**src/rtl/prescaled_bcd_counter.sv**
```systemverilog
// Prescaled multi-digit BCD up/down counter with cascade carry/borrow output.
// Optional synchronous load is compiled in when PRESCALED_BCD_COUNTER_LOAD_EN is defined.
module prescaled_bcd_counter #(
  parameter int unsigned DIV    = 25000000,
  parameter int unsigned DIGITS = 4
) (
  input  logic                  CLK,
  input  logic                  RSTn,
  input  logic                  ENABLE,
  input  logic                  UP,
  input  logic                  CLR,
  input  logic                  LOAD,
  input  logic [4*DIGITS-1:0]   LOAD_VAL,
  output logic [4*DIGITS-1:0]   COUNT,
  output logic                  TICK,
  output logic                  TC
);

  localparam int unsigned   PW        = (DIV > 1) ? $clog2(DIV) : 1;
  localparam logic [PW-1:0] PRESC_MAX = PW'(DIV - 1);

  logic [PW-1:0]          r_presc;
  logic [4*DIGITS-1:0]    r_count;
  logic [4*DIGITS-1:0]    w_count_next;
  logic                   w_tick;
  logic [DIGITS:0]        w_step;

  // RSTn gates the tick so a DIV=1 counter stays quiet while held in reset.
  assign w_tick    = ENABLE & RSTn & (r_presc == PRESC_MAX);
  assign w_step[0] = w_tick;

`ifdef PRESCALED_BCD_COUNTER_LOAD_EN
  logic [4*DIGITS-1:0]    w_load_bcd;
`else
  logic                   w_load_unused;
  assign w_load_unused = ^{LOAD, LOAD_VAL};
`endif

  genvar gi;
  generate
    for (gi = 0; gi < DIGITS; gi++) begin : g_digit
      logic [3:0] w_digit;
      assign w_digit = r_count[4*gi +: 4];

      // w_step[gi] is the ripple carry (up) or borrow (down) entering this digit.
      assign w_step[gi+1] = w_step[gi] & (UP ? (w_digit == 4'd9) : (w_digit == 4'd0));

      assign w_count_next[4*gi +: 4] =
        !w_step[gi] ? w_digit :
        UP          ? ((w_digit == 4'd9) ? 4'd0 : w_digit + 4'd1) :
                      ((w_digit == 4'd0) ? 4'd9 : w_digit - 4'd1);

`ifdef PRESCALED_BCD_COUNTER_LOAD_EN
      assign w_load_bcd[4*gi +: 4] =
        (LOAD_VAL[4*gi +: 4] > 4'd9) ? 4'd9 : LOAD_VAL[4*gi +: 4];
`endif
    end
  endgenerate

  always_ff @(posedge CLK or negedge RSTn) begin
    if (!RSTn) begin
      r_presc <= '0;
      r_count <= '0;
    end else if (CLR) begin
      r_presc <= '0;
      r_count <= '0;
`ifdef PRESCALED_BCD_COUNTER_LOAD_EN
    end else if (LOAD) begin
      r_presc <= '0;
      r_count <= w_load_bcd;
`endif
    end else if (ENABLE) begin
      r_presc <= w_tick ? '0 : r_presc + 1'b1;
      r_count <= w_count_next;
    end
  end

  assign COUNT = r_count;
  assign TICK  = w_tick;
  assign TC    = w_step[DIGITS];

endmodule
```
**config.mk**
```make
export PLATFORM = ihp-sg13g2
export DESIGN_NAME = prescaled_bcd_counter
export DESIGN_NICKNAME = d
export VERILOG_FILES = /design/src/rtl/prescaled_bcd_counter.sv
export SDC_FILE = /design/constraint.sdc
export NUM_CORES = 1
export LEC_CHECK = 0
export BUFFER_PORTS_ARGS = -buffer_cell sg13g2_buf_2
export CAP_MARGIN = 0
export CORE_MARGIN = 30
export CORE_UTILIZATION = 45
export CTS_CLUSTER_SIZE = 7
export DETAILED_ROUTE_END_ITERATION = 10
export GPL_ROUTABILITY_DRIVEN = 0
export MAX_ROUTING_LAYER = Metal4
export PLACE_DENSITY = 0.72
export SYNTH_ARGS = -nofsm -noshare
export SYNTH_HDL_FRONTEND = slang
export SYNTH_SLANG_ARGS = --single-unit
```
**constraint.sdc**
```tcl
create_clock -name CLK -period 4.6 [get_ports CLK]
set_clock_uncertainty 0.2 [all_clocks]
set_input_delay 0.69 -clock CLK [delete_from_list [all_inputs] [get_ports CLK]]
set_output_delay 0.69 -clock CLK [all_outputs]
set_load 0.02 [all_outputs]
```
**After elaboration in Yosys (flattened, before gate mapping)**

Index checks and enable logic that the tools add are counted.
W data, S select, Z words.

- $add $sub $neg: 9
- Bitwise operators: 6
- Equality and inequality tests: 5
- Mux-type cells: 25
- Reduce and logical (&&, ||, !) cells: 13

Operators with widths:

| operator | count |
|---|---|
| $mux W25 | 3 |
| $mux W4 | 16 |
| $mux W16 | 2 |
| $add A25 B1 Y25 const B | 1 |
| $eq A25 B25 Y1 const B | 1 |
| $add A4 B1 Y4 const B | 4 |
| $eq A4 B4 Y1 const B | 4 |
| $logic_not A4 Y1 | 4 |
| $sub A4 B1 Y4 const B | 4 |
| $reduce_bool A2 Y1 | 5 |
| $reduce_and A2 Y1 | 4 |
| $and A1 B1 Y1 | 6 |
| $mux W1 | 4 |

- Logic and storage cells: 63
- Input port bits: 22
- Output and inout bits: 18
- Flip-flop bits (word level): 41

**Depth between registers and ports, before layout**

Gate-level depths: netlist (run 1).

- Depth in word-level cells: 8
- Depth in mapped cells: 7

**Worst setup path before layout (run 1)**

No wires, ideal clock.

- Path kind: input to output
- Start point: in UP
- End point: out TC
- Required time: 3710 ps
- Cell stages on the path: 6
- Path buffers: 3
- Data arrival time: 1656 ps
- Slack: 2054 ps
- Path through: buf_1 -> buf_1 -> buf_1 -> and2_1 -> a22oi_1 -> nor4_1

- Word-level cells in the longest chain between the ends: 5
- Elaborated cells on any way between the ends: 8
- Those cells by class: mux (4); bitwise (4)

RTL lines:

| element | line | source |
|---|---|---|
| start: declaration | 10 | `input logic UP,` |
| $mux W1 | 46 | `assign w_step[gi+1] = w_step[gi] & (UP ? (w_digit == 4'd9) : (w_digit == 4'd0));` |
| $and A1 B1 Y1 (3 in a row) | 46 |  |
| $and A1 B1 Y1 (*) | 46 |  |
| end: declaration | 16 | `output logic TC` |

Every way passes the cells marked *; elsewhere a longest branch is shown, timed or not.

**Worst setup path after layout (run 1)**

- Start point: in ENABLE
- End point: out TC

- Word-level cells in the longest chain between the ends: 6

RTL lines:

| element | line | source |
|---|---|---|
| start: declaration | 9 | `input logic ENABLE,` |
| $and A1 B1 Y1 (2 in a row) | 29 | `assign w_tick = ENABLE & RSTn & (r_presc == PRESC_MAX);` |
| $and A1 B1 Y1 (4 in a row) | 46 |  |

No other way between the ends.

==> results of run 1 <==
logic make-up (layout without fill, tap and decap cells):
kind of cell              count (synthesis)  count (layout)  synth area share [%]
and+or+nand+nor                         207             207                  37.4
AOI/OAI and AO/OA                        73              73                  13.5
DFF                                      41              41                  37.4
buffers and inverters                    40              95                  5.84
xor gates and xnor gates                 19              19                  5.14
muxes                                     2               2                 0.676
stage by stage:
step           power [uW]  util (%)  area [um2]  hold slack, ns  setup slack, ns
3_5_place_dp          520      49.0        5650           0.119             1.77
5_1_grt               698      50.4        5820           0.152             1.65
3_3_place_gp          520      49.0        5650           0.109             1.80
2_1_floorplan         508         -        5370           0.109             2.05
6_report              676      50.4        5820           0.127             1.79
4_1_cts               680      50.4        5820           0.130             1.78
worst max path at each step:
stage | start | to | slack, ns | cells after the start
floorplan | UP | TC | 2.05 | 6
global placement | ENABLE | TC | 1.80 | 7
detailed placement | ENABLE | TC | 1.77 | 7
CTS | ENABLE | TC | 1.78 | 7
global route | ENABLE | TC | 1.65 | 7
finish | ENABLE | TC | 1.79 | 7
sequential cells by signal (all words and copies together) (netlist names):
| register | cells |
|---|---|
| COUNT | 16 |
| r_presc | 25 |
critical path, delay by kind of cell:
family | cells | cell delay [ns]
and+or+nand+nor | 5 | 1.00
buffers and inverters | 2 | 0.22
power groups by stage:
stage	Sequential [uW]	Combinational [uW]	Clock (uW)
6_report	484	30.4	162
2_1_floorplan	490	17.8	0
3_5_place_dp	490	30.1	0
5_1_grt	483	33.8	181
4_1_cts	484	30.3	166
3_3_place_gp	490	29.7	0
cells in the final DEF (no fill, tap or decap):
| cell | netlist | final |
|---|---|---|
| buf_1 | 22 | 45 |
| dfrbpq_1 | 41 | 41 |
| nor2_1 | 39 | 39 |
| o21ai_1 | 30 | 30 |
| nand3_1 | 26 | 26 |
| nand2_1 | 25 | 25 |
| a21oi_1 | 24 | 24 |
| buf_2 | 3 | 22 |
| nand4_1 | 19 | 19 |
| inv_1 | 12 | 19 |
| nor2b_1 | 11 | 11 |
| nand2b_1 | 11 | 11 |
| nor3_1 | 10 | 10 |
| and2_1 | 10 | 10 |
| xnor2_1 | 10 | 10 |
| nor4_1 | 9 | 9 |
| or4_1 | 9 | 9 |
| xor2_1 | 9 | 9 |
| buf_4 | 1 | 9 |
| and3_1 | 8 | 8 |
| or2_1 | 8 | 8 |
| a22oi_1 | 8 | 8 |
| and4_1 | 7 | 7 |
| a221oi_1 | 6 | 6 |
| nand3b_1 | 6 | 6 |
| or3_1 | 5 | 5 |
| a21o_1 | 5 | 5 |
| nor3_2 | 2 | 2 |
| nor4_2 | 2 | 2 |
| mux2_1 | 2 | 2 |
layer usage:
layer,part of all wire (%),vias up
Metal1,-,1510
Metal2,54,1297
Metal3,43,64
Metal4,3.0,0
Metal5,0,-
area by class of cell:
type	count	area, um2	area share [%]
clock buffers	9	131	2.25
clock inverters	7	38.1	0.655
inverters	12	65.3	1.12
multi-input cells	301	3050	52.4
flip-flops and latches	41	2010	34.5
repair buffers	67	526	9.05
==> impl_results.md, run 1 <==
* Status: finished clean
* Post-layout minimum cycle time at approximately 2.8 ns
* Routed Metal3 length at roughly 4.3 mm
* Cell with the most instances after synthesis: dfrbpq_1
* Synth Instances at 382
* Setup violations, final at 0
* Worst reg2reg path depth at 7
* Rows at 28
* Int Power at approximately 570 uW
* Mapped Area at roughly 5400 um2
* Metal3 Usage GRT at 7.60%
* CP Capture Type: output port
* Worst Path Arrival at approximately 1.9 ns
* Library cells used by synthesis at 31
* # Post-CTS Setup Buffers at 0
* Die Width at 169 um
* Hold_buf cts at 0
* Main synth FF type: dfrbpq_1
* Yosys reg bits at between 40 and 50
* Fin. max-slew vios at 0
* Top Ports at 40
* CTS H-tree depth at 3
* Worst Hold Depth at 2
* CTS clock-pin slew for the worst setup and hold paths at 0.04 ns
* TritonCTS buffer count at 9
* Port Buffers at 22
* Vias in the first global route at just under 3000
* RSZ-0062 raised after global routing: false
* Yosys warns at 1
* Switching Fraction at between 10% and 20%
* Final WL at 10.1 mm
* FMAX at between 0.3 and 0.4 GHz
* Clock buffer depth at 2
* Final period util at 61.0%
* Die Y at 169 um
* Fillers at a little over 700
* Routed length per placed instance at 23.0 um
* Cell Pwr Density at 116 nW/um2
* Avg Cell Area, Syn at between 10 and 15 um2
* Hold worst-path end: COUNT[11]
* Max cap viols at 0
* Syn nets at roughly 400
* TAP cells at 0
* Starting density of the core at 46.6%
* Via count at between 2000 and 3000
* Proportion of layout cells with a drive suffix above 1 at ~8%
* Seq/Total Area, Yosys at 37.4%
* Flop pwr share at slightly above 70%
* Diode count at 0
* GRT Metal2 Usage at around 12%
* Total clock sinks at 41
* Clock latency on the worst-skew pair at between 0.2 and 0.25 ns
* Worst-Margin Slew at between 0.3 and 0.4 ns
* CTS tree: done
* Critical path's slowest cell: nand4_1
* Layer with the highest usage: Metal2
* Gr usage total at 6.77%
* Max stage delay on crit path at ~0.34 ns
* Post-DP HPWL at between 7 and 8 mm
* GR Overflow Total at 0
* Via density at between 6 and 7
* HP Class: flip-flop to flip-flop
* Area delta synth->final at 8.31%
* Post-synth top area share at between 30% and 40%
* DRC Markers at 0
* DRT Pass-1 Iters at 4
* Largest net degree at the start of global routing at 9
* Post-cts sizing count at 0
* First-pass GRT wire length at 16.7 mm
* Setup slack, reg-to-reg at about 2.6 ns
* Min-delay src: COUNT[11]
* Synth cell count leaders: dfrbpq_1, nor2_1, o21ai_1
* Synth area leaders: dfrbpq_1, nor2_1, o21ai_1
* Antenna violations before repair at 0
* Finished Layout Cells at about 440
* Crit Reg-Reg Startpoint: r_presc[11]
* Worst endpoint required time at around 3.7 ns
* Metal4 usage in global routing at 0.0313%
* Root buf cell: buf_4
* Part of the power in the clock network at 23.9%
* CORE AREA at 11500 um2
* Psw at around 110 uW
* Pleak at 0.372 uW
* Placed Cells at ~420
* Headroom to the max-slew limit at between 80 and 90%
* Setup Total Neg Slack at 0 ns
* DRT iter0 DRCs at 148
* Worst path cell trace: buf_2, nand4_1, nor2_1, nand4_1, nand2b_1, nor4_1, buf_2
* Routed wl Metal4 at approximately 310 um
* Die area at between 20000 and 30000 um2
* VDD IR max at roughly 1900 uV
* Capture point of the worst reg-to-reg path: COUNT[3]
* Routed Antenna Nets at 0
* CP Class: primary input to output port
* Post-route Metal2 wirelength at roughly 5.4 mm
* Number of max-fanout violations in the final report at 0
* Critical Path Start Type: primary input
* Dominant cell type by area after synthesis: dfrbpq_1
* Worst Path Max Fanout at 6
* Hold Violations, Final at 0
* Combinational Power Share at 4.5%
* Fin nets at 454
Power figures use the tool's default switching activity.
==> run 2, diff against run 1 <==
==> constraint.sdc (replaced) <==
create_clock -name CLK -period 2.7 [get_ports CLK]
set_clock_uncertainty 0.2 [all_clocks]
set_input_delay 0.405 -clock CLK [delete_from_list [all_inputs] [get_ports CLK]]
set_output_delay 0.405 -clock CLK [all_outputs]
set_load 0.02 [all_outputs]
==> run 2 against run 1 <==
  * Clock-buffer cell count unchanged
  * Sequential share of layout area shrank 0.086 points
  * Flip-flop and latch count is the same
  * Via count rose by 2.4%
==> impl_results.md, run 2 (synthesis results as in run 1) <==
* Routed length per placed instance at 23.9 um (was 23.0 um)
* Via density at 6.70 (was 6.57)
* First-pass GRT wire length at 17.2 mm (was 16.7 mm)
* Via count at 2940 (was 2871)
* Top delay family on crit path: simple AND/OR/NAND/NOR gates (unchanged)
* Worst Path Max Fanout at 6 (unchanged)
* Starting density of the core at 46.6% (unchanged)
* Commonest non-fill, non-tap cell in the layout: buf_1 (unchanged)
* Max cap viols at 0 (unchanged)
* Pleak at 0.374 uW (was 0.372 uW)
* GR Overflow Total at 0 (unchanged)
* Setup Total Neg Slack at 0 ns (unchanged)
* Fillers at 696 (was 706)
* Vias in the first global route at 2889 (was 2894)
* CTS clock-pin slew for the worst setup and hold paths at 0.05 ns (was 0.04 ns)
* Post-cts sizing count at 0 (unchanged)
* Clock latency on the worst-skew pair at 0.22 ns (was 0.24 ns)
* Rows at 28 (unchanged)
* Gr usage total at 6.89% (was 6.77%)
* Commonest cells after routing, fill and taps aside: buf_1, dfrbpq_1, nor2_1 (unchanged)
* Antenna violations before repair at 0 (unchanged)
* Area delta synth->final at 8.58% (was 8.31%)
* Top Ports at 40 (unchanged)
* Total power at 1160 uW (was 676 uW)
* Status: finished clean (unchanged)
* Max stage delay on crit path at 0.31 ns (was 0.34 ns)
* Crit path depth at 6 (was 7)
* Routed Antenna Nets at 0 (unchanged)
* DRT Pass-1 Iters at 4 (unchanged)
* Finished Layout Cells at 439 (was 437)
* HP Class: flip-flop to flip-flop (unchanged)
* Die area at 28600 um2 (unchanged)
* Setup violations, final at 0 (unchanged)
* Die Width at 169 um (unchanged)
* TritonCTS buffer count at 9 (unchanged)
* CP Capture Type: output port (unchanged)
* Critical Path Start Type: flip-flop (was primary input)
* TAP cells at 0 (unchanged)
* Fin. max-slew vios at 0 (unchanged)
* CORE AREA at 11500 um2 (unchanged)
* Final period util at a little over four fifths
* Post-DP HPWL at 7.91 mm (was 7.71 mm)
* Post-layout minimum cycle time at between 2 and 2.5 ns
* Worst endpoint required time at 2.10 ns (was 3.71 ns)
* Final WL at 10.5 mm (was 10.1 mm)
* Diode count at 0 (unchanged)
* Fin nets at 456 (was 454)
* Fin area at 5830 um2 (was 5820 um2)
* CTS H-tree depth at 3 (unchanged)
* Final core utilization at 50.6% (was 50.4%)
* DRT iter0 DRCs at 150 (was 148)
* Cell Pwr Density at 199 nW/um2 (was 116 nW/um2)
* Max reg flops at 25 (unchanged)
* DRC Markers at 0 (unchanged)
* Worst Path Arrival at 1.67 ns (was 1.92 ns)
* Worst path cell trace: nand4_1, nor4_1, nand4_1, nand2b_1, nor4_1, buf_2 (was buf_2, nand4_1, nor2_1, nand4_1, nand2b_1, nor4_1, buf_2)
* CTS tree: done (unchanged)
* # Post-CTS Setup Buffers at 0 (unchanged)
* Worst reg2reg path depth at 6 (was 7)
* Most flops, register: r_presc (unchanged)
* Hold Violations, Final at 0 (unchanged)
* WP buf/inv at 1 (was 2)
* Placed Area at 5660 um2 (was 5650 um2)
* Largest net degree at the start of global routing at 9 (unchanged)
* RSZ-0062 raised after global routing: false (unchanged)
* Worst-Margin Slew at 0.445 ns (was 0.371 ns)
* Clock buffer depth at 2 (unchanged)
* CP Class: flip-flop to output port (was primary input to output port)
* Number of max-fanout violations in the final report at 0 (unchanged)
* FMAX at around 0.44 GHz
* Headroom to the max-slew limit at 82.3% (was 85.2%)
* Worst Hold Depth at 2 (unchanged)
* Port Buffers at 22 (unchanged)
* Proportion of layout cells with a drive suffix above 1 at 7.97% (was 8.01%)
* Placed Cells at 423 (was 421)
* Root buf cell: buf_4 (unchanged)
* Die Y at 169 um (unchanged)
* Critical path's slowest cell: nand4_1 (unchanged)
* VDD IR max at 3040 uV (was 1880 uV)
* Total clock sinks at 41 (unchanged)
* Hold_buf cts at 0 (unchanged)
## run 2: changes by cell type in the layout (fill, tap and decap cells not counted), sizes merged
| cell | before | now |
|---|---|---|
| buf | 76 | 78 |
## run 2: worst paths after layout
kind / startpoint / to / slack [ns]
hold / removal: COUNT[14] / COUNT[14] / 0.11
setup / recovery: r_presc[19] / TC / 0.42
setup reg to reg: r_presc[12] / COUNT[13] / 0.75
max in group asynchronous: RSTn / COUNT[1] / 1.54
hold reg to reg: COUNT[14] / COUNT[14] / 0.11
min in group asynchronous: RSTn / r_presc[15] / 0.21
## run 2: where the power goes
group | internal (uW) | switching [uW] | total (uW)
Combinational | 16.5 | 36.2 | 52.8
Clock | 131 | 151 | 282
Sequential | 821 | 2.45 | 824
Total | 968 | 190 | 1160
## run 2: metal layers
layer | GRT usage [%] | wire length, um
Metal5 | - | 0
Metal4 | 0.235 | 362
Metal3 | 7.67 | 4530
Metal2 | 12.5 | 5600
## run 2: cell type report
| class | instances | area [um2] | area share, % |
|---|---|---|---|
| clock buffers | 9 | 131 | 2.24 |
| clock inverters | 7 | 38.1 | 0.653 |
| inverters | 12 | 65.3 | 1.12 |
| multi-input cells | 301 | 3050 | 52.3 |
| flip-flops and latches | 41 | 2010 | 34.4 |
| repair buffers | 69 | 541 | 9.27 |
## run 2: metrics by stage
stage / setup WS, ns / hold slack (ns)
6_report: 0.424 / 0.108
5_1_grt: 0.284 / 0.135
4_1_cts: 0.405 / 0.113
3_5_place_dp: 0.469 / 0.100
3_3_place_gp: 0.457 / 0.0903
2_1_floorplan: 0.724 / 0.109
## run 2: tightest hold or removal path, stage by stage, from the launching register on
cell and delay [ns]:
dfrbpq_1 0.18, nand2_1 0.04, o21ai_1 0.05
==> run 3, diff against run 2 <==
==> constraint.sdc (replaced) <==
create_clock -name CLK -period 2.1 [get_ports CLK]
set_clock_uncertainty 0.2 [all_clocks]
set_input_delay 0.315 -clock CLK [delete_from_list [all_inputs] [get_ports CLK]]
set_output_delay 0.315 -clock CLK [all_outputs]
set_load 0.02 [all_outputs]
==> run 3 against run 2 <==
  * Final area is 0.93% higher
  * Global-route usage is 0.052 points higher
  * First-iteration DRC count is 10% higher
  * Setup slack worse by 0.28 ns
  * Total power is 29% higher
  * Die area stayed put
  * Combinational power is 31% higher
  * Via count is 0.82% higher
  * Largest cell class unchanged
  * Largest power group unchanged
  * Highest routed layer unchanged
==> impl_results.md, run 3 (synthesis results as in run 1) <==
* Status: finished clean (unchanged)
* Root buf cell: buf_4 (unchanged)
* Via density at 6.68 (was 6.70)
* Largest net degree at the start of global routing at 9 (unchanged)
* Max cap viols at 0 (unchanged)
* Finished Layout Cells at 444 (was 439)
* Setup Total Neg Slack at 0 ns (unchanged)
* Hold_buf cts at 0 (unchanged)
* Total clock sinks at 41 (unchanged)
* Starting density of the core at 46.6% (unchanged)
* RSZ-0062 raised after global routing: false (unchanged)
* Fin nets at 461 (was 456)
* Die area at 28600 um2 (unchanged)
* CTS clock-pin slew for the worst setup and hold paths at 0.05 ns (about the same)
* Worst-Margin Slew at 0.402 ns (was 0.445 ns)
* Post-layout minimum cycle time at 1.95 ns
* Number of max-fanout violations in the final report at 0 (unchanged)
* Die Width at 169 um (unchanged)
* GR Overflow Total at 0 (unchanged)
* Setup violations, final at 0 (unchanged)
* Most flops, register: r_presc (unchanged)
* VDD IR max at 3220 uV (was 3040 uV)
* Min-delay src: ENABLE (was COUNT[14])
* CTS H-tree depth at 3 (unchanged)
* Placed Cells at 426 (was 423)
* Diode count at 0 (unchanged)
* Commonest non-fill, non-tap cell in the layout: buf_1 (unchanged)
* Vias in the first global route at 2828 (was 2889)
* FMAX at approximately 0.51 GHz
* Max stage delay on crit path at 0.25 ns (was 0.31 ns)
* Gr usage total at 6.94% (was 6.89%)
* Crit path depth at 6 (unchanged)
* Top delay family on crit path: simple AND/OR/NAND/NOR gates (unchanged)
* Hold Violations, Final at 0 (unchanged)
* Worst reg2reg path depth at 7 (was 6)
* Critical path's slowest cell: dfrbpq_1 (was nand4_1)
* Commonest cells after routing, fill and taps aside: buf_1, dfrbpq_1, nor2_1 (unchanged)
* Die Y at 169 um (unchanged)
* Critical Path Start Type: flip-flop (unchanged)
* Worst endpoint required time at 1.58 ns (was 2.10 ns)
* TritonCTS buffer count at 9 (unchanged)
* Fin area at 5890 um2 (was 5830 um2)
* Min Hold Slack at 0.109 ns (was 0.108 ns)
* Port Buffers at 22 (unchanged)
* Placed Area at 5690 um2 (was 5660 um2)
* Top Ports at 40 (unchanged)
* Worst Path Arrival at 1.44 ns (was 1.67 ns)
* Cell Pwr Density at 253 nW/um2 (was 199 nW/um2)
* Max reg flops at 25 (unchanged)
* Worst Path Max Fanout at 7 (was 6)
* Proportion of layout cells with a drive suffix above 1 at 9.01% (was 7.97%)
* DRT Pass-1 Iters at 4 (unchanged)
* Headroom to the max-slew limit at 84.0% (was 82.3%)
* Post-DP HPWL at 7.93 mm (was 7.91 mm)
* Antenna violations before repair at 0 (unchanged)
* Area delta synth->final at 9.59% (was 8.58%)
* First-pass GRT wire length at 17.0 mm (was 17.2 mm)
* DRT iter0 DRCs at 165 (was 150)
* Worst path cell trace: and4_2, and3_1, nand4_1, nand2b_1, nor4_2, buf_2 (was nand4_1, nor4_1, nand4_1, nand2b_1, nor4_1, buf_2)
* Clock latency on the worst-skew pair at 0.24 ns (was 0.22 ns)
* Routed length per placed instance at 23.5 um (was 23.9 um)
* TAP cells at 0 (unchanged)
* Capture point of the worst reg-to-reg path: COUNT[10] (was COUNT[13])
* Clock buffer depth at 2 (unchanged)
* Hold worst-path end: r_presc[0] (was COUNT[14])
* Setup slack, reg-to-reg at 0.31 ns (was 0.75 ns)
* CP Class: flip-flop to output port (unchanged)
* HP Class: primary input to flip-flop (was flip-flop to flip-flop)
* WP buf/inv at 1 (unchanged)
* Crit Reg-Reg Startpoint: r_presc[19] (was r_presc[12])
* Fin. max-slew vios at 0 (unchanged)
* Worst Hold Depth at 3 (was 2)
* Rows at 28 (unchanged)
* Pleak at 0.371 uW (was 0.374 uW)
* Final period util at slightly above 90%
* Final WL at 10.4 mm (was 10.5 mm)
* CTS tree: done (unchanged)
* DRC Markers at 0 (unchanged)
* CORE AREA at 11500 um2 (unchanged)
* CP Capture Type: output port (unchanged)
* Routed Antenna Nets at 0 (unchanged)
* Via count at 2964 (was 2940)
run 3: changes by cell type in the layout (fill, tap and decap cells not counted), sizes merged:
cell / before / now
buf: 78 / 83
run 3: worst max-delay path by stage:
stage          slack, ns         from  endpoint
6_report            0.15  r_presc[12]        TC
5_1_grt           0.0009  r_presc[12]        TC
4_1_cts             0.05  r_presc[12]        TC
3_5_place_dp        0.24  r_presc[19]        TC
3_3_place_gp        0.27       ENABLE        TC
2_1_floorplan       0.30           UP        TC
run 3: final cells by class:
| cell class | count | area (um2) |
|---|---|---|
| fill | 689 | 5650 |
| multi-input combinational | 301 | 3060 |
| sequential | 41 | 2010 |
| timing repair buffer | 74 | 581 |
| clock buffer | 9 | 131 |
| inverter | 12 | 65.3 |
| clock inverter | 7 | 38.1 |
run 3: per-stage QoR:
step	power (uW)	utilization, %	worst slack [ns]
global placement	1140	49.3	0.275
CTS	1500	50.8	0.0503
floorplan	1110	-	0.304
finish	1490	51.0	0.145
global route	1540	51.0	0.000879
detailed placement	1140	49.3	0.236
run 3: repair_timing:
item | in CTS | in global routing
setup buffers | 1 | 1
gates resized for setup | 0 | 3
pin swaps | 1 | 2
endpoints found under the setup margin | 1 | 1
run 3: report_power, final:
group          switching [uW]  internal [uW]
clock network             193            167
registers                2.93           1060
logic                    47.3           21.7
total                     243           1250
run 3: tightest hold or removal path, delay by kind of cell:
| family | cells | cell delay [ns] |
|---|---|---|
| XOR/XNOR | 1 | 0.08 |
| buffers and inverters | 1 | 0.09 |
| AND/OR/NAND/NOR | 1 | 0.03 |
run 3: routing by layer:
| layer | track usage [%] | routed length (um) | share of wire (%) |
|---|---|---|---|
| Metal2 | 12.7 | 5660 | 54 |
| Metal3 | 7.88 | 4470 | 43 |
| Metal5 | - | 0 | 0 |
| Metal4 | 0.0157 | 305 | 2.9 |
